**config.mk**
```make
export PLATFORM = asap7
export DESIGN_NAME = rr_encoder4x2
export DESIGN_NICKNAME = d
export VERILOG_FILES = /design/src/rtl/rr_encoder4x2_pkg.sv /design/src/rtl/rr_pick4.sv /design/src/rtl/rr_encoder4x2.sv
export SDC_FILE = /design/constraint.sdc
export NUM_CORES = 1
export LEC_CHECK = 0
export BUFFER_PORTS_ARGS = -buffer_cell BUFx4_ASAP7_75t_R
export CORE_ASPECT_RATIO = 1.1
export CORE_MARGIN = 2
export CORE_UTILIZATION = 48
export CORNER = BC
export CTS_CLUSTER_DIAMETER = 5
export DETAILED_ROUTE_END_ITERATION = 16
export PLACE_DENSITY = 0.8
export SLEW_MARGIN = 10
export SYNTH_ARGS = -nofsm -noshare
export SYNTH_HDL_FRONTEND = slang
export SYNTH_HIERARCHICAL = 1
export SYNTH_MINIMUM_KEEP_SIZE = 0
export SYNTH_SLANG_ARGS = --single-unit
```
**constraint.sdc**
```tcl
# times in ps, capacitances in fF
create_clock -name clk -period 199 [get_ports clk]
set_clock_uncertainty 15 [all_clocks]
set_input_delay 49.75 -clock clk [delete_from_list [all_inputs] [get_ports clk]]
set_output_delay 49.75 -clock clk [all_outputs]
set_load 2 [all_outputs]
```
**src/rtl/rr_encoder4x2_pkg.sv**
```systemverilog
// rtl/rr_encoder4x2_pkg.sv - shared constants and result type for the round-robin encoder
package rr_encoder4x2_pkg;

  localparam int N     = 4;
  localparam int IDX_W = 2;

  typedef struct packed {
    logic [IDX_W-1:0] idx;
    logic [N-1:0]     gnt;
    logic             zero;
  } enc_res_t;

endpackage

```
**src/rtl/rr_pick4.sv**
```systemverilog
// rtl/rr_pick4.sv - combinational rotating-priority pick over four request lines
module rr_pick4
  import rr_encoder4x2_pkg::*;
(
  input  logic [N-1:0]     req,
  input  logic [IDX_W-1:0] ptr,
  output logic [IDX_W-1:0] idx,
  output logic [N-1:0]     gnt,
  output logic             none
);

  logic [2*N-1:0]   dbl;
  logic [N-1:0]     rot;
  logic [IDX_W-1:0] off;

  // Rotate right by ptr so that line ptr lands on bit 0 of rot.
  assign dbl = {req, req};
  assign rot = dbl[ptr +: N];

  always_comb begin
    off = '0;
    for (int i = N - 1; i >= 0; i--) begin
      if (rot[i]) off = i[IDX_W-1:0];
    end
  end

  assign none = (req == '0);
  assign idx  = off + ptr;
  assign gnt  = none ? '0 : (N'(1) << idx);

endmodule

```
**src/rtl/rr_encoder4x2.sv**
```systemverilog
// rtl/rr_encoder4x2.sv - registered 4-to-2 round-robin encoder with valid/ready handshakes
module rr_encoder4x2
  import rr_encoder4x2_pkg::*;
#(
  parameter logic [IDX_W-1:0] PTR_RST = 2'd0
) (
  input  logic             clk,
  input  logic             rst,
  input  logic [N-1:0]     in_req,
  input  logic             in_valid,
  output logic             in_ready,
  output logic [IDX_W-1:0] out_idx,
  output logic [N-1:0]     out_gnt,
  output logic             out_zero,
  output logic             out_valid,
  input  logic             out_ready
);

  logic [IDX_W-1:0] ptr;
  logic [IDX_W-1:0] pick_idx;
  logic [N-1:0]     pick_gnt;
  logic             pick_none;
  logic             accept;
  enc_res_t         res_q;

  rr_pick4 u_pick (
    .req  (in_req),
    .ptr  (ptr),
    .idx  (pick_idx),
    .gnt  (pick_gnt),
    .none (pick_none)
  );

  assign in_ready = !out_valid || out_ready;
  assign accept   = in_valid && in_ready;

  always_ff @(posedge clk or posedge rst) begin
    if (rst) begin
      out_valid <= 1'b0;
      res_q     <= '0;
      ptr       <= PTR_RST;
    end else if (accept) begin
      out_valid <= 1'b1;
      res_q.idx <= pick_none ? '0 : pick_idx;
      res_q.gnt <= pick_gnt;
      res_q.zero <= pick_none;
      // An empty request leaves the fairness pointer where it was.
      if (!pick_none) ptr <= pick_idx + 1'b1;
    end else if (out_ready) begin
      out_valid <= 1'b0;
    end
  end

  assign out_idx  = res_q.idx;
  assign out_gnt  = res_q.gnt;
  assign out_zero = res_q.zero;

endmodule

```
* Yosys cells after proc, flatten, opt, wreduce, memory -nomap -nowiden
Index checks and enable logic that the tools add are counted.
W data, S select, Z words.
** Word-level totals
- Register bits after elaboration :: 10
- Bits in latches :: 0
- Memory bits (writable) :: 0
- ROM bits :: 0
- Input bits :: 8
- Output and inout bits :: 9
- Memories :: 0
** Cells by class
- Add/subtract/negate cells :: 2
- Multiply operators :: 0
- Divide/modulo/power cells :: 0
- $lt $le $gt $ge :: 0
- Eq/ne operators :: 0
- Shift-type cells :: 2
- Muxes and demuxes :: 8
- Bitwise operators :: 1
- Reduce and logical (&&, ||, !) cells :: 6
** Operators by type and width (count)
- $mux W2 :: 5
- $shiftx A8 B3 Y4 :: 1
- $logic_not A4 Y1 :: 1
- $mux W4 :: 1
- $shl A1 B2 Y4 const A :: 1
- $add A2 B1 Y2 const B :: 1
- $add A2 B2 Y2 :: 1
- $mux W1 :: 2
- $reduce_and A2 Y1 :: 1
- $reduce_bool A2 Y1 :: 1
- $logic_and A1 B1 Y1 :: 1
- $logic_not A1 Y1 :: 1
- $logic_or A1 B1 Y1 :: 1
- $not A1 Y1 :: 1

* Depth between registers and ports, before layout
Gate-level depths: netlist (run 1).
- Depth after elaboration :: 8
- Gate-level depth with buffers :: 9

* Cells and area by module
Netlist (run 1), hierarchy kept.
** Modules (own cells, without submodules)
- rr_encoder4x2 :: instances 1, cells each 46, area each 6.765 sq um
- rr_pick4 :: instances 1, cells each 38, area each 3.732 sq um

* Least setup slack after synthesis (run 1)
Ideal clock, no wire load.
- Path kind :: input-to-reg
- Start point :: input port in_req[0]
- End point :: register ptr[1]
- Data arrival time :: 177.4 ps
- Slack :: -8.1 ps
- Stages on the path :: 8
- Path buffers :: 1
- Path through :: BUFx6f -> INVx5 -> AO21x1 -> AO21x1 -> OA211x2 -> XOR2x2 -> OR3x2 -> OA21x2
** On the way
- Longest elaborated chain between the ends :: 7
- Elaborated cells on any way between the ends :: 10
- Those cells by class :: 2 x add/sub; 1 x shift; 4 x mux; 1 x bitwise; 2 x reduce/logical
** RTL lines
- start: declaration :: line rr_encoder4x2.sv:9 : input logic [N-1:0] in_req,
- $shiftx A8 B3 Y4 (*) :: line rr_pick4.sv:18 : assign rot = dbl[ptr +: N];
- $mux W2 (3 in series) :: line rr_pick4.sv:23 : if (rot[i]) off = i[IDX_W-1:0];
- $mux W2 (*) :: line rr_pick4.sv:23
- $add A2 B2 Y2 (*) :: line rr_pick4.sv:28 : assign idx = off + ptr;
- net pick_idx[0] :: line rr_encoder4x2.sv:20 : logic [IDX_W-1:0] pick_idx;
- $add A2 B1 Y2 (*) :: line rr_encoder4x2.sv:48 : if (!pick_none) ptr <= pick_idx + 1'b1;
- end signal: assignment :: line rr_encoder4x2.sv:48
- end: declaration :: line rr_encoder4x2.sv:19 : logic [IDX_W-1:0] ptr;
The timed path passes the listed nets; every way through them passes the cells marked *.
A chain may end at the register's enable or synchronous reset.

* Worst setup path in the final report (run 1)
- Start point :: register ptr[0]
- End point :: register ptr[1]
** On the way
- Longest elaborated chain between the ends :: 7
** RTL lines (line)
- $shiftx A8 B3 Y4 :: rr_pick4.sv:18
- $mux W2 (4 in series) :: rr_pick4.sv:23
- $add A2 B2 Y2 (*) :: rr_pick4.sv:28
- net pick_idx[0] :: rr_encoder4x2.sv:20
- $add A2 B1 Y2 (*) :: rr_encoder4x2.sv:48
Marked as above.

==> results of run 1 <==
-- kinds of logic (layout without fill, tap and decap cells) --
| logic type | count (synthesis) | after routing | synth area share, % |
|---|---|---|---|
| xor gates and xnor gates | 1 | 1 | 1.53 |
| AOI/OAI and AO/OA | 29 | 29 | 30.0 |
| buffers and inverters | 24 | 53 | 15.4 |
| other | 1 | 10 | 0.417 |
| and+or+nand+nor | 19 | 19 | 16.5 |
| DFF | 10 | 10 | 36.1 |
-- worst min-delay path by stage --
stage	endpoint	start	slack (ps)
final	out_valid	in_valid	23
after global routing	out_valid	in_valid	22
after CTS	out_valid	in_valid	23
after detailed placement	out_idx[1]	out_idx[1]	25
after global placement	out_idx[1]	out_idx[1]	24
after floorplan	out_idx[1]	out_idx[1]	23
-- power by group through the flow --
stage               Sequential [W]  Combinational [W]  Clock (W)
floorplan                 0.000109           0.000163          0
global placement          0.000110           0.000224          0
detailed placement        0.000110           0.000227          0
CTS                       0.000110           0.000227  0.0000443
global route              0.000111           0.000240  0.0000462
finish                    0.000110           0.000229  0.0000432
-- Yosys cell counts, types with 2 or more instances --
| master | count | area [µm²] |
|---|---|---|
| INVx2_ASAP7_75t_R | 2 | 0.117 |
| AOI22x1_ASAP7_75t_R | 2 | 0.292 |
| AO21x1_ASAP7_75t_R | 7 | 0.612 |
| INVx1_ASAP7_75t_R | 15 | 0.656 |
| DFFASRHQNx1_ASAP7_75t_R | 10 | 3.79 |
| OA211x2_ASAP7_75t_R | 2 | 0.233 |
| NOR2x1_ASAP7_75t_R | 2 | 0.175 |
| OR3x1_ASAP7_75t_R | 2 | 0.175 |
| BUFx6f_ASAP7_75t_R | 3 | 0.437 |
| OA21x2_ASAP7_75t_R | 10 | 1.02 |
| NAND2x1_ASAP7_75t_R | 10 | 0.875 |
| BUFx4f_ASAP7_75t_R | 2 | 0.233 |
| AOI21x1_ASAP7_75t_R | 5 | 0.583 |
-- repair_timing --
item                       in CTS  in global routing
setup buffers                   0                  1
hold buffers                    0                  0
resized for setup               2                  0
hold endpoints to repair        0                  0
setup endpoints to repair       1                  1
-- layer usage --
metal  global-route usage [%]  vias up
M7                          0        -
M1                          -      334
M6                          0        0
M4                      0.780       11
M5                       2.28        0
M3                       6.91       32
M2                       6.05      412
-- worst max-delay path, delay by kind of cell, from the launching register on --
| kind | cells | cell delay, ps |
|---|---|---|
| buf+inv | 1 | 13 |
| simple gates | 1 | 11 |
| xor+xnor | 1 | 25 |
| compound gates | 4 | 72 |
| flops | 1 | 46 |
-- through the flow --
stage / hold WS [ps] / instances / TNS (ps)
CTS: 22.5 / 155 / 0
finish: 23.0 / 156 / 0
global route: 22.4 / 156 / -1.53
floorplan: 23.1 / 93 / -4.44
global placement: 24.4 / 152 / -9.57
detailed placement: 24.8 / 152 / -10.7
-- flip-flops by register name, indices dropped and copies added (netlist names) --
signal,flops
out_idx,2
out_zero,1
ptr,2
out_gnt,4
out_valid,1
-- placed cells by master (no fill, tap or decap), types with 2 or more instances in the layout --
master / synthesis / routed
INVx2_ASAP7_75t_R: 2 / 4
TIEHIx1_ASAP7_75t_R: 1 / 10
BUFx3_ASAP7_75t_R: 0 / 14
AO21x1_ASAP7_75t_R: 7 / 7
OR3x1_ASAP7_75t_R: 2 / 2
OA21x2_ASAP7_75t_R: 10 / 10
DFFASRHQNx1_ASAP7_75t_R: 10 / 10
AOI21x1_ASAP7_75t_R: 5 / 5
BUFx2_ASAP7_75t_R: 0 / 3
AOI22x1_ASAP7_75t_R: 2 / 2
OA211x2_ASAP7_75t_R: 2 / 2
BUFx4_ASAP7_75t_R: 0 / 16
INVx1_ASAP7_75t_R: 15 / 13
NAND2x1_ASAP7_75t_R: 10 / 10
NOR2x1_ASAP7_75t_R: 2 / 2
-- layout make-up --
| type | instances | share of cell area, % |
|---|---|---|
| clock buffers | 3 | 1.51 |
| inverters | 19 | 6.85 |
| multi-input cells | 49 | 34.8 |
| flip-flops and latches | 10 | 26.2 |
| well taps | 34 | 6.85 |
| tie cells | 10 | 3.02 |
| repair buffers | 31 | 20.7 |
==> flow_results.xml, run 1 <==
<?xml version="1.0" encoding="UTF-8"?>
<metrics>
  <group name="floorplanning">
    <metric name="die_boundary_width" unit="µm">8.46</metric>
    <metric name="row_count" unit="">17</metric>
    <metric name="floorplan.core_area" unit="µm²">20.1</metric>
    <metric name="die_area" unit="µm²">75.3</metric>
    <metric name="design.portCount" unit="">17</metric>
    <metric name="initial_standard_cell_utilization_of_the_core" unit="%">52.3</metric>
    <metric name="fp.dieH" unit="µm">8.90</metric>
  </group>
  <group name="worst_hold_path">
    <metric name="hold_depth" unit="">3</metric>
    <metric name="worstHoldPathType" unit="">input pin to flip-flop</metric>
  </group>
  <group name="sta">
    <metric name="grt_setup_unrepaired" unit="">true</metric>
    <metric name="timing.slew.headroom" unit="%">81.5</metric>
    <metric name="max_freq" unit="MHz">5080</metric>
    <metric name="setup_viols_final" unit="">0</metric>
    <metric name="timing.final.max_slew_violations" unit="">0</metric>
    <metric name="finalWorstPathRequiredPeriod" unit="ps">197</metric>
    <metric name="finalHoldViolCount" unit="">0</metric>
    <metric name="worst_slew_pin_slew" unit="ps">59.2</metric>
    <metric name="period_share" unit="%">98.9</metric>
    <metric name="finalWorstSetupSlack" unit="ps">2.15</metric>
  </group>
  <group name="setup_path">
    <metric name="critPathMaxStageDelay" unit="ps">46</metric>
    <metric name="worstSetupEndpoint" unit="">ptr[1]</metric>
    <metric name="cp_data_arrival_time" unit="ps">196</metric>
    <metric name="worstReg2RegStart" unit="">ptr[0]</metric>
    <metric name="worstPathCellList" unit="">INVx2, AO21x1, AO21x1, OA211x2, XOR2x2, OR3x2, OA21x2</metric>
    <metric name="cp_dominant_cell_by_count" unit="">AO21x1_ASAP7_75t_R</metric>
    <metric name="timing_worst_setup_path_type" unit="">flip-flop to flip-flop</metric>
    <metric name="critPathRequiredTime" unit="ps">199</metric>
    <metric name="timing.critical_path.slowest_stage_cell" unit="">DFFASRHQNx1_ASAP7_75t_R</metric>
    <metric name="reg2reg_slack" unit="ps">2</metric>
    <metric name="startpoint_type" unit="">flip-flop</metric>
    <metric name="r2r.worst_path.cells" unit="">7</metric>
    <metric name="origin_of_the_worst_setup_path" unit="">ptr[0]</metric>
    <metric name="reg2reg_to" unit="">ptr[1]</metric>
    <metric name="crit_fanout" unit="">5</metric>
    <metric name="setup.worst_path.end_class" unit="">flip-flop</metric>
  </group>
  <group name="finish">
    <metric name="final-seq-area" unit="µm²">3.79</metric>
    <metric name="area_used_by_multi_input_combinational_logic" unit="µm²">5.04</metric>
    <metric name="finish.net_count" unit="">132</metric>
    <metric name="syn2layout_area_growth" unit="%">37.9</metric>
    <metric name="nFillCells" unit="">109</metric>
    <metric name="post_route_cells_drive_above_1_share" unit="%">47.5</metric>
    <metric name="diodes" unit="">0</metric>
    <metric name="final_core_utilization" unit="%">72.1</metric>
    <metric name="final_area" unit="µm²">14.5</metric>
  </group>
  <group name="global_route">
    <metric name="pin_count_of_the_biggest_net_entering_global_routing" unit="">11</metric>
    <metric name="wire_length_of_the_first_global_routing_pass" unit="µm">322</metric>
    <metric name="global_route.usage.total" unit="%">3.30</metric>
    <metric name="overflow_after_grt" unit="">0</metric>
    <metric name="grt_pass1_vias" unit="">781</metric>
  </group>
  <group name="synthesis">
    <metric name="async_flop_share" unit="%">100</metric>
    <metric name="synthFlopType" unit="">DFFASRHQNx1_ASAP7_75t_R</metric>
    <metric name="syn_area_cell" unit="µm²">0.125</metric>
    <metric name="ys_ff_latch" unit="">10</metric>
    <metric name="synth_cells" unit="">84</metric>
    <metric name="mappedNetlistArea" unit="µm²">10.5</metric>
    <metric name="ys_types" unit="">25</metric>
    <metric name="synth.yosys.seq_area_share" unit="%">36.1</metric>
    <metric name="synthesis.yosys.warnings" unit="">33</metric>
  </group>
  <group name="pwr">
    <metric name="power_density" unit="nW/µm²">26400</metric>
    <metric name="power_frac_seq" unit="%">28.7</metric>
    <metric name="vdd_ir_drop_max" unit="µV">9320</metric>
    <metric name="pwr-share-comb" unit="%">60.0</metric>
    <metric name="p_leak" unit="nW">7.59</metric>
    <metric name="report.power.total" unit="W">0.000382</metric>
    <metric name="total_switching_power" unit="W">0.000139</metric>
    <metric name="p_sw_share" unit="%">36.3</metric>
    <metric name="clock_group_share_of_total_power" unit="%">11.3</metric>
    <metric name="intPower" unit="W">0.000243</metric>
  </group>
  <group name="place">
    <metric name="gp_congestion" unit="">0.516</metric>
    <metric name="placement.cell_area" unit="µm²">14.1</metric>
    <metric name="detailedPlacementHpwl" unit="µm">162</metric>
    <metric name="post-place-ws" unit="ps">-10.7</metric>
    <metric name="io_buffers" unit="">16</metric>
  </group>
  <group name="cts">
    <metric name="clock_path_buffers" unit="">2</metric>
    <metric name="clock_sinks" unit="">10</metric>
    <metric name="tritoncts" unit="">done</metric>
    <metric name="htree_levels" unit="">1</metric>
    <metric name="clkLatencyLatePin" unit="ps">28</metric>
    <metric name="cts-buffers-inserted" unit="">3</metric>
    <metric name="cts.root.buffer_cell" unit="">BUFx2_ASAP7_75t_R</metric>
    <metric name="clk_pin_slew" unit="ps">13</metric>
  </group>
  <group name="route">
    <metric name="dr.pass1.iters" unit="">3</metric>
    <metric name="wl_m2" unit="µm">64</metric>
    <metric name="route.detailed.drc" unit="">0</metric>
    <metric name="detail_route_m3_wl" unit="µm">92</metric>
    <metric name="m4WireLength" unit="µm">13</metric>
    <metric name="final_antenna_net_count" unit="">0</metric>
    <metric name="routed_via_count" unit="">789</metric>
    <metric name="highest-signal-layer" unit="">M5</metric>
    <metric name="detailedRoute.firstIterationViolations" unit="">19</metric>
    <metric name="avgViaCountPerCell" unit="">5.06</metric>
    <metric name="avgRoutedWirePerCell" unit="µm">1.16</metric>
    <metric name="routed_wl" unit="µm">181</metric>
  </group>
  <group name="flow_run">
    <metric name="cap_viol_max_count" unit="">0</metric>
  </group>
  <group name="outcome">
    <metric name="status" unit="">finished clean</metric>
  </group>
</metrics>
Note: power is estimated with default switching activity, not from simulation.
==> run 2: changes to the inputs <==
==> constraint.sdc (replaced) <==
# times in ps, capacitances in fF
create_clock -name clk -period 199 [get_ports clk]
set_clock_uncertainty 15 [all_clocks]
set_input_delay 39.8 -clock clk [delete_from_list [all_inputs] [get_ports clk]]
set_output_delay 39.8 -clock clk [all_outputs]
set_load 2 [all_outputs]
==> run 2 against run 1 <==
Effect of this change: the run now ends with negative setup slack unresolved; die area did not move; first-iteration DRC count fell by 11%; sequential cell count did not move; setup slack got worse by 2.9 ps; hold slack got worse by 12 ps; core utilization fell by 0.073 points; via count rose by 3.7%; count of clock-buffer cells in the layout rose by 1; sequential share of layout area barely moved; final area fell by 0.10%; critical path depth did not move; largest power group unchanged; highest routed layer unchanged.
==> flow_results.xml, run 2 (same netlist as run 1, synthesis figures left out) <==
<?xml version="1.0" encoding="UTF-8"?>
<metrics>
  <group name="outcome">
    <metric name="status" unit="">finished with violations</metric>
    <metric name="failing_checks" unit="">negative setup slack</metric>
  </group>
  <group name="worst_hold_path">
    <metric name="holdCritStartpoint" unit="">in_valid</metric>
    <metric name="worstHoldPathType" unit="">input pin to flip-flop</metric>
  </group>
  <group name="cts">
    <metric name="tritoncts" unit="">done</metric>
    <metric name="ctsHoldBuffers" unit="">0</metric>
    <metric name="clock_sinks" unit="">10</metric>
    <metric name="cts-buffers-inserted" unit="">3</metric>
    <metric name="clkLatencyLatePin" unit="ps">29</metric>
    <metric name="htree_levels" unit="">1</metric>
    <metric name="cts.root.buffer_cell" unit="">BUFx2_ASAP7_75t_R</metric>
    <metric name="clock_path_buffers" unit="">2</metric>
    <metric name="clk_pin_slew" unit="ps">15</metric>
  </group>
  <group name="global_route">
    <metric name="overflow_after_grt" unit="">0</metric>
    <metric name="busiest_layer" unit="">M3</metric>
    <metric name="global_route.usage.total" unit="%">3.37</metric>
    <metric name="grt_use_m2" unit="%">6.29</metric>
    <metric name="wire_length_of_the_first_global_routing_pass" unit="µm">329</metric>
    <metric name="m4_global_route_usage" unit="%">1.34</metric>
    <metric name="pin_count_of_the_biggest_net_entering_global_routing" unit="">11</metric>
    <metric name="grt_pass1_vias" unit="">771</metric>
    <metric name="groute.layer.m3.usage" unit="%">7.04</metric>
  </group>
  <group name="floorplanning">
    <metric name="fp.dieH" unit="µm">8.90</metric>
    <metric name="die_area" unit="µm²">75.3</metric>
    <metric name="die_boundary_width" unit="µm">8.46</metric>
    <metric name="row_count" unit="">17</metric>
    <metric name="initial_standard_cell_utilization_of_the_core" unit="%">52.3</metric>
    <metric name="design.portCount" unit="">17</metric>
    <metric name="floorplan.core_area" unit="µm²">20.1</metric>
  </group>
  <group name="sta">
    <metric name="timing.slew.headroom" unit="%">80.2</metric>
    <metric name="finalHoldViolCount" unit="">0</metric>
    <metric name="worst_slew_pin_slew" unit="ps">63.4</metric>
    <metric name="max_freq" unit="MHz">5010</metric>
    <metric name="final.setup.tns" unit="ps">-0.766</metric>
    <metric name="grt_setup_unrepaired" unit="">true</metric>
    <metric name="period_share" unit="%">100</metric>
    <metric name="timing.final.max_slew_violations" unit="">0</metric>
    <metric name="finalWorstPathRequiredPeriod" unit="ps">200</metric>
    <metric name="setup_viols_final" unit="">1</metric>
    <metric name="finalWorstSetupSlack" unit="ps">-0.766</metric>
  </group>
  <group name="finish">
    <metric name="post_route_cells_drive_above_1_share" unit="%">47.1</metric>
    <metric name="most_used_cells_in_the_layout_excluding_fill_and_tap_cells" unit="">BUFx4_ASAP7_75t_R, INVx1_ASAP7_75t_R, BUFx3_ASAP7_75t_R</metric>
    <metric name="largest_reg_flops" unit="">4</metric>
    <metric name="diodes" unit="">0</metric>
    <metric name="mostFrequentLayoutCell" unit="">BUFx4_ASAP7_75t_R</metric>
    <metric name="final_core_utilization" unit="%">72.0</metric>
    <metric name="finish.net_count" unit="">130</metric>
    <metric name="syn2layout_area_growth" unit="%">37.8</metric>
  </group>
  <group name="setup_path">
    <metric name="cp.buffers_inverters" unit="">1</metric>
    <metric name="cp_dominant_cell_by_count" unit="">AO21x1_ASAP7_75t_R</metric>
    <metric name="cp_data_arrival_time" unit="ps">201</metric>
    <metric name="critPathMaxStageDelay" unit="ps">46</metric>
    <metric name="startpoint_type" unit="">flip-flop</metric>
    <metric name="crit_fanout" unit="">6</metric>
    <metric name="critPathRequiredTime" unit="ps">200</metric>
    <metric name="critPathTopFamily" unit="">compound AO/OA/AOI/OAI gates</metric>
    <metric name="origin_of_the_worst_setup_path" unit="">ptr[0]</metric>
    <metric name="setup.worst_path.end_class" unit="">flip-flop</metric>
    <metric name="worstReg2RegStart" unit="">ptr[0]</metric>
    <metric name="timing.critical_path.slowest_stage_cell" unit="">DFFASRHQNx1_ASAP7_75t_R</metric>
    <metric name="timing_worst_setup_path_type" unit="">flip-flop to flip-flop</metric>
    <metric name="worstPathCellList" unit="">INVx2, AO21x1, AO21x1, OA211x2, XOR2x2, OR3x2, OA21x2</metric>
  </group>
  <group name="place">
    <metric name="gp_congestion" unit="">0.505</metric>
    <metric name="io_buffers" unit="">16</metric>
    <metric name="detailedPlacementHpwl" unit="µm">167</metric>
  </group>
  <group name="route">
    <metric name="routed_via_count" unit="">818</metric>
    <metric name="detailedRoute.firstIterationViolations" unit="">17</metric>
    <metric name="final_antenna_net_count" unit="">0</metric>
    <metric name="avgViaCountPerCell" unit="">5.28</metric>
    <metric name="routed_wl" unit="µm">202</metric>
    <metric name="avgRoutedWirePerCell" unit="µm">1.30</metric>
    <metric name="route.detailed.drc" unit="">0</metric>
    <metric name="dr.pass1.iters" unit="">2</metric>
  </group>
  <group name="pwr">
    <metric name="p_leak" unit="nW">7.55</metric>
    <metric name="vdd_ir_drop_max" unit="µV">8350</metric>
    <metric name="power_density" unit="nW/µm²">28100</metric>
  </group>
  <group name="flow_run">
    <metric name="cap_viol_max_count" unit="">0</metric>
  </group>
</metrics>
## run 2: cell count changes in the layout (fill, tap and decap cells not counted)
cell               delta
BUFx8_ASAP7_75t_R     +1
BUFx3_ASAP7_75t_R     -2
INVx3_ASAP7_75t_R     +1
INVx4_ASAP7_75t_R     -1
## run 2: path summary, 6_finish.rpt
path	slack, ps	cells after the start	end
max	-0.8	7	ptr[1]
min	11	3	out_valid
max reg2reg	-0.8	7	ptr[1]
min reg2reg	25	1	out_idx[1]
max in group asynchronous	144	2	ptr[0]
min in group asynchronous	13	2	out_valid
## run 2: routing by layer
layer	wire length, µm	up-vias	share of wire, %
M1	-	331	-
M6	0	0	0
M5	8	0	4.0
M3	103	38	51
M2	71	439	35
M4	19	10	9.4
M7	0	-	0
## run 2: area by class of cell
type	count	area, µm²
fillers	108	5.61
multi-input cells	49	5.04
flip-flops and latches	10	3.79
repair buffers	29	2.83
well taps	34	0.991
inverters	19	0.977
tie cells	10	0.437
clock buffers	4	0.394
## run 2: worst min-delay path, delay by kind of cell
family,cells,cell delay (ps)
buffers and inverters,2,22
AND/OR/NAND/NOR,1,6
## run 2: where the power goes
group	switching [W]	internal, W	leakage, nW
sequential	0.0000132	0.0000963	1.20
combinational	0.000104	0.000123	6.07
clock	0.0000277	0.0000426	0.283
## run 2: through the flow
step	cell area [µm²]	hold WS (ps)	setup WS [ps]	power [W]	std cells
2_1_floorplan	10.9	22.9	-2.38	0.000271	93
3_3_place_gp	13.9	24.3	-1.09	0.000325	149
3_5_place_dp	13.9	24.8	-3.16	0.000328	149
4_1_cts	14.3	11.2	0.271	0.000398	153
5_1_grt	14.5	11.2	-3.76	0.000420	155
6_report	14.5	11.4	-0.766	0.000407	155
## run 2: timing repair
action                     4_1_cts  5_1_grt
setup endpoints to repair        1        1
cloned                           0        0
pin swaps                        0        0
resized for setup                1        0
setup buffers                    0        2
==> run 3: changes to the inputs <==
BUFFER_PORTS_ARGS = default   (was -buffer_cell BUFx4_ASAP7_75t_R)
CORE_UTILIZATION = 49   (was 48)
DONT_BUFFER_PORTS = 1   (was default)
PLACE_DENSITY = 0.74   (was 0.8)
==> run 3 against run 2 <==
Effect of this change: the run now ends clean; routed wire length down 14%; sequential share of layout area up 4.8 points; fmax up 2.7%; critical path depth unchanged; combinational power down 17%; core utilization down 10 points; total power down 16%; global-route usage down 0.30 points.
==> flow_results.xml, run 3 (same netlist as run 1, synthesis figures left out) <==
<?xml version="1.0" encoding="UTF-8"?>
<metrics>
  <group name="route">
    <metric name="route.detailed.drc" unit="">0</metric>
    <metric name="final_antenna_net_count" unit="">0</metric>
    <metric name="avgRoutedWirePerCell" unit="µm">1.30</metric>
    <metric name="dr.pass1.iters" unit="">2</metric>
    <metric name="routed_wl" unit="µm">174</metric>
    <metric name="avgViaCountPerCell" unit="">5.15</metric>
    <metric name="wl_m2" unit="µm">62</metric>
    <metric name="detailedRoute.firstIterationViolations" unit="">18</metric>
    <metric name="routed_via_count" unit="">690</metric>
    <metric name="detail_route_m3_wl" unit="µm">79</metric>
    <metric name="m4WireLength" unit="µm">20</metric>
  </group>
  <group name="floorplanning">
    <metric name="floorplan.core_area" unit="µm²">19.8</metric>
    <metric name="initial_standard_cell_utilization_of_the_core" unit="%">52.9</metric>
    <metric name="fp.dieH" unit="µm">8.85</metric>
    <metric name="die_boundary_width" unit="µm">8.41</metric>
    <metric name="die_area" unit="µm²">74.5</metric>
    <metric name="row_count" unit="">17</metric>
    <metric name="design.portCount" unit="">17</metric>
  </group>
  <group name="sta">
    <metric name="max_freq" unit="MHz">5140</metric>
    <metric name="timing.slew.headroom" unit="%">81.9</metric>
    <metric name="setup_viols_final" unit="">0</metric>
    <metric name="period_share" unit="%">97.8</metric>
    <metric name="grt_setup_unrepaired" unit="">false</metric>
    <metric name="worst_slew_pin_slew" unit="ps">58.0</metric>
    <metric name="timing.final.max_slew_violations" unit="">0</metric>
    <metric name="finalHoldViolCount" unit="">0</metric>
    <metric name="finalWorstPathRequiredPeriod" unit="ps">195</metric>
  </group>
  <group name="pwr">
    <metric name="intPower" unit="W">0.000212</metric>
    <metric name="report.power.total" unit="W">0.000341</metric>
    <metric name="p_sw_share" unit="%">37.7</metric>
    <metric name="power_density" unit="nW/µm²">27900</metric>
    <metric name="total_switching_power" unit="W">0.000129</metric>
    <metric name="vdd_ir_drop_max" unit="µV">7550</metric>
    <metric name="p_leak" unit="nW">5.78</metric>
    <metric name="power_frac_seq" unit="%">32.2</metric>
    <metric name="pwr-share-comb" unit="%">55.1</metric>
    <metric name="clock_group_share_of_total_power" unit="%">12.6</metric>
  </group>
  <group name="global_route">
    <metric name="wire_length_of_the_first_global_routing_pass" unit="µm">292</metric>
    <metric name="global_route.usage.total" unit="%">3.07</metric>
    <metric name="grt_pass1_vias" unit="">675</metric>
    <metric name="pin_count_of_the_biggest_net_entering_global_routing" unit="">11</metric>
    <metric name="overflow_after_grt" unit="">0</metric>
  </group>
  <group name="finish">
    <metric name="mostFrequentLayoutCell" unit="">INVx1_ASAP7_75t_R</metric>
    <metric name="most_used_cells_in_the_layout_excluding_fill_and_tap_cells" unit="">INVx1_ASAP7_75t_R, NAND2x1_ASAP7_75t_R, OA21x2_ASAP7_75t_R, DFFASRHQNx1_ASAP7_75t_R, TIEHIx1_ASAP7_75t_R</metric>
    <metric name="final_core_utilization" unit="%">61.6</metric>
    <metric name="largest_reg_flops" unit="">4</metric>
    <metric name="syn2layout_area_growth" unit="%">16.4</metric>
    <metric name="post_route_cells_drive_above_1_share" unit="%">36.0</metric>
    <metric name="diodes" unit="">0</metric>
    <metric name="nFillCells" unit="">124</metric>
    <metric name="final_area" unit="µm²">12.2</metric>
    <metric name="finish.net_count" unit="">110</metric>
  </group>
  <group name="cts">
    <metric name="htree_levels" unit="">1</metric>
    <metric name="clkLatencyLatePin" unit="ps">28</metric>
    <metric name="clock_sinks" unit="">10</metric>
    <metric name="cts.root.buffer_cell" unit="">BUFx2_ASAP7_75t_R</metric>
    <metric name="clock_path_buffers" unit="">2</metric>
    <metric name="clk_pin_slew" unit="ps">13</metric>
    <metric name="cts-buffers-inserted" unit="">3</metric>
    <metric name="tritoncts" unit="">done</metric>
  </group>
  <group name="setup_path">
    <metric name="reg2reg_slack" unit="ps">4</metric>
    <metric name="worstReg2RegStart" unit="">ptr[1]</metric>
    <metric name="setup.worst_path.end_class" unit="">flip-flop</metric>
    <metric name="critPathRequiredTime" unit="ps">200</metric>
    <metric name="reg2reg_to" unit="">ptr[1]</metric>
    <metric name="origin_of_the_worst_setup_path" unit="">ptr[1]</metric>
    <metric name="startpoint_type" unit="">flip-flop</metric>
    <metric name="worstSetupEndpoint" unit="">ptr[1]</metric>
    <metric name="r2r.worst_path.cells" unit="">7</metric>
    <metric name="timing_worst_setup_path_type" unit="">flip-flop to flip-flop</metric>
    <metric name="cp_data_arrival_time" unit="ps">196</metric>
    <metric name="crit_fanout" unit="">5</metric>
  </group>
  <group name="flow_run">
    <metric name="cap_viol_max_count" unit="">0</metric>
  </group>
  <group name="place">
    <metric name="placement.cell_area" unit="µm²">11.8</metric>
    <metric name="io_buffers" unit="">0</metric>
    <metric name="detailedPlacementHpwl" unit="µm">155</metric>
    <metric name="gp_congestion" unit="">0.534</metric>
  </group>
  <group name="worst_hold_path">
    <metric name="worstHoldPathType" unit="">input pin to flip-flop</metric>
  </group>
  <group name="outcome">
    <metric name="status" unit="">finished clean</metric>
  </group>
</metrics>
==> run 3: power groups by stage <==
stage	Clock, W	Sequential [W]	Combinational (W)
after global routing	0.0000463	0.000111	0.000197
after CTS	0.0000440	0.000110	0.000190
after floorplan	0	0.000109	0.000162
final	0.0000431	0.000110	0.000188
after detailed placement	0	0.000111	0.000189
after global placement	0	0.000111	0.000187
==> run 3: repair_timing <==
action,CTS,global route
hold buffers,2,0
resized for setup,0,1
endpoints found under the setup margin,0,1
setup buffers,0,0
hold endpoints to repair,11,0
==> run 3: layout make-up <==
type                            instances  area (µm²)  share of cell area, %
Tie cell                               10       0.437                   3.58
Timing Repair Buffer                    9       0.758                   6.21
Clock buffer                            3       0.219                   1.79
Sequential cell                        10        3.79                   31.0
Inverter                               19       0.977                   8.00
Multi-Input combinational cell         49        5.04                   41.3
Tap cell                               34       0.991                   8.11
==> run 3: critical path, stage by stage (launching register included) <==
cell	delay (ps)
DFFASRHQNx1_ASAP7_75t_R	43
INVx2_ASAP7_75t_R	12
AO21x1_ASAP7_75t_R	18
AO21x1_ASAP7_75t_R	14
OA211x2_ASAP7_75t_R	27
XOR2x2_ASAP7_75t_R	25
OR3x2_ASAP7_75t_R	11
OA21x2_ASAP7_75t_R	15
==> run 3: routing by layer <==
metal  vias up  global-route usage [%]  share of wire, %
M2         354                    5.77                36
M1         290                       -                 -
M6           0                       0                 0
M5           0                    2.33               7.5
M7           -                       0                 0
M4          11                    1.19                11
M3          35                    5.79                45
==> run 3: how the worst min path moves through the flow <==
stage,endpoint,startpoint,cells past startpoint
finish,out_valid,in_valid,3
global placement,out_idx[1],out_idx[1],1
floorplan,out_gnt[0],rst,1
detailed placement,out_zero,out_zero,1
global route,out_valid,in_valid,3
CTS,out_valid,in_valid,3
==> run 3: metrics by stage <==
step	instances	hold slack (ps)	setup TNS, ps	setup WS [ps]
4_1_cts	134	5.78	0	0.0314
6_report	134	6.38	0	4.45
5_1_grt	134	6.49	0	0.487
3_3_place_gp	129	24.6	0	4.83
2_1_floorplan	93	22.9	-2.38	-2.38
3_5_place_dp	129	25.1	0	1.56
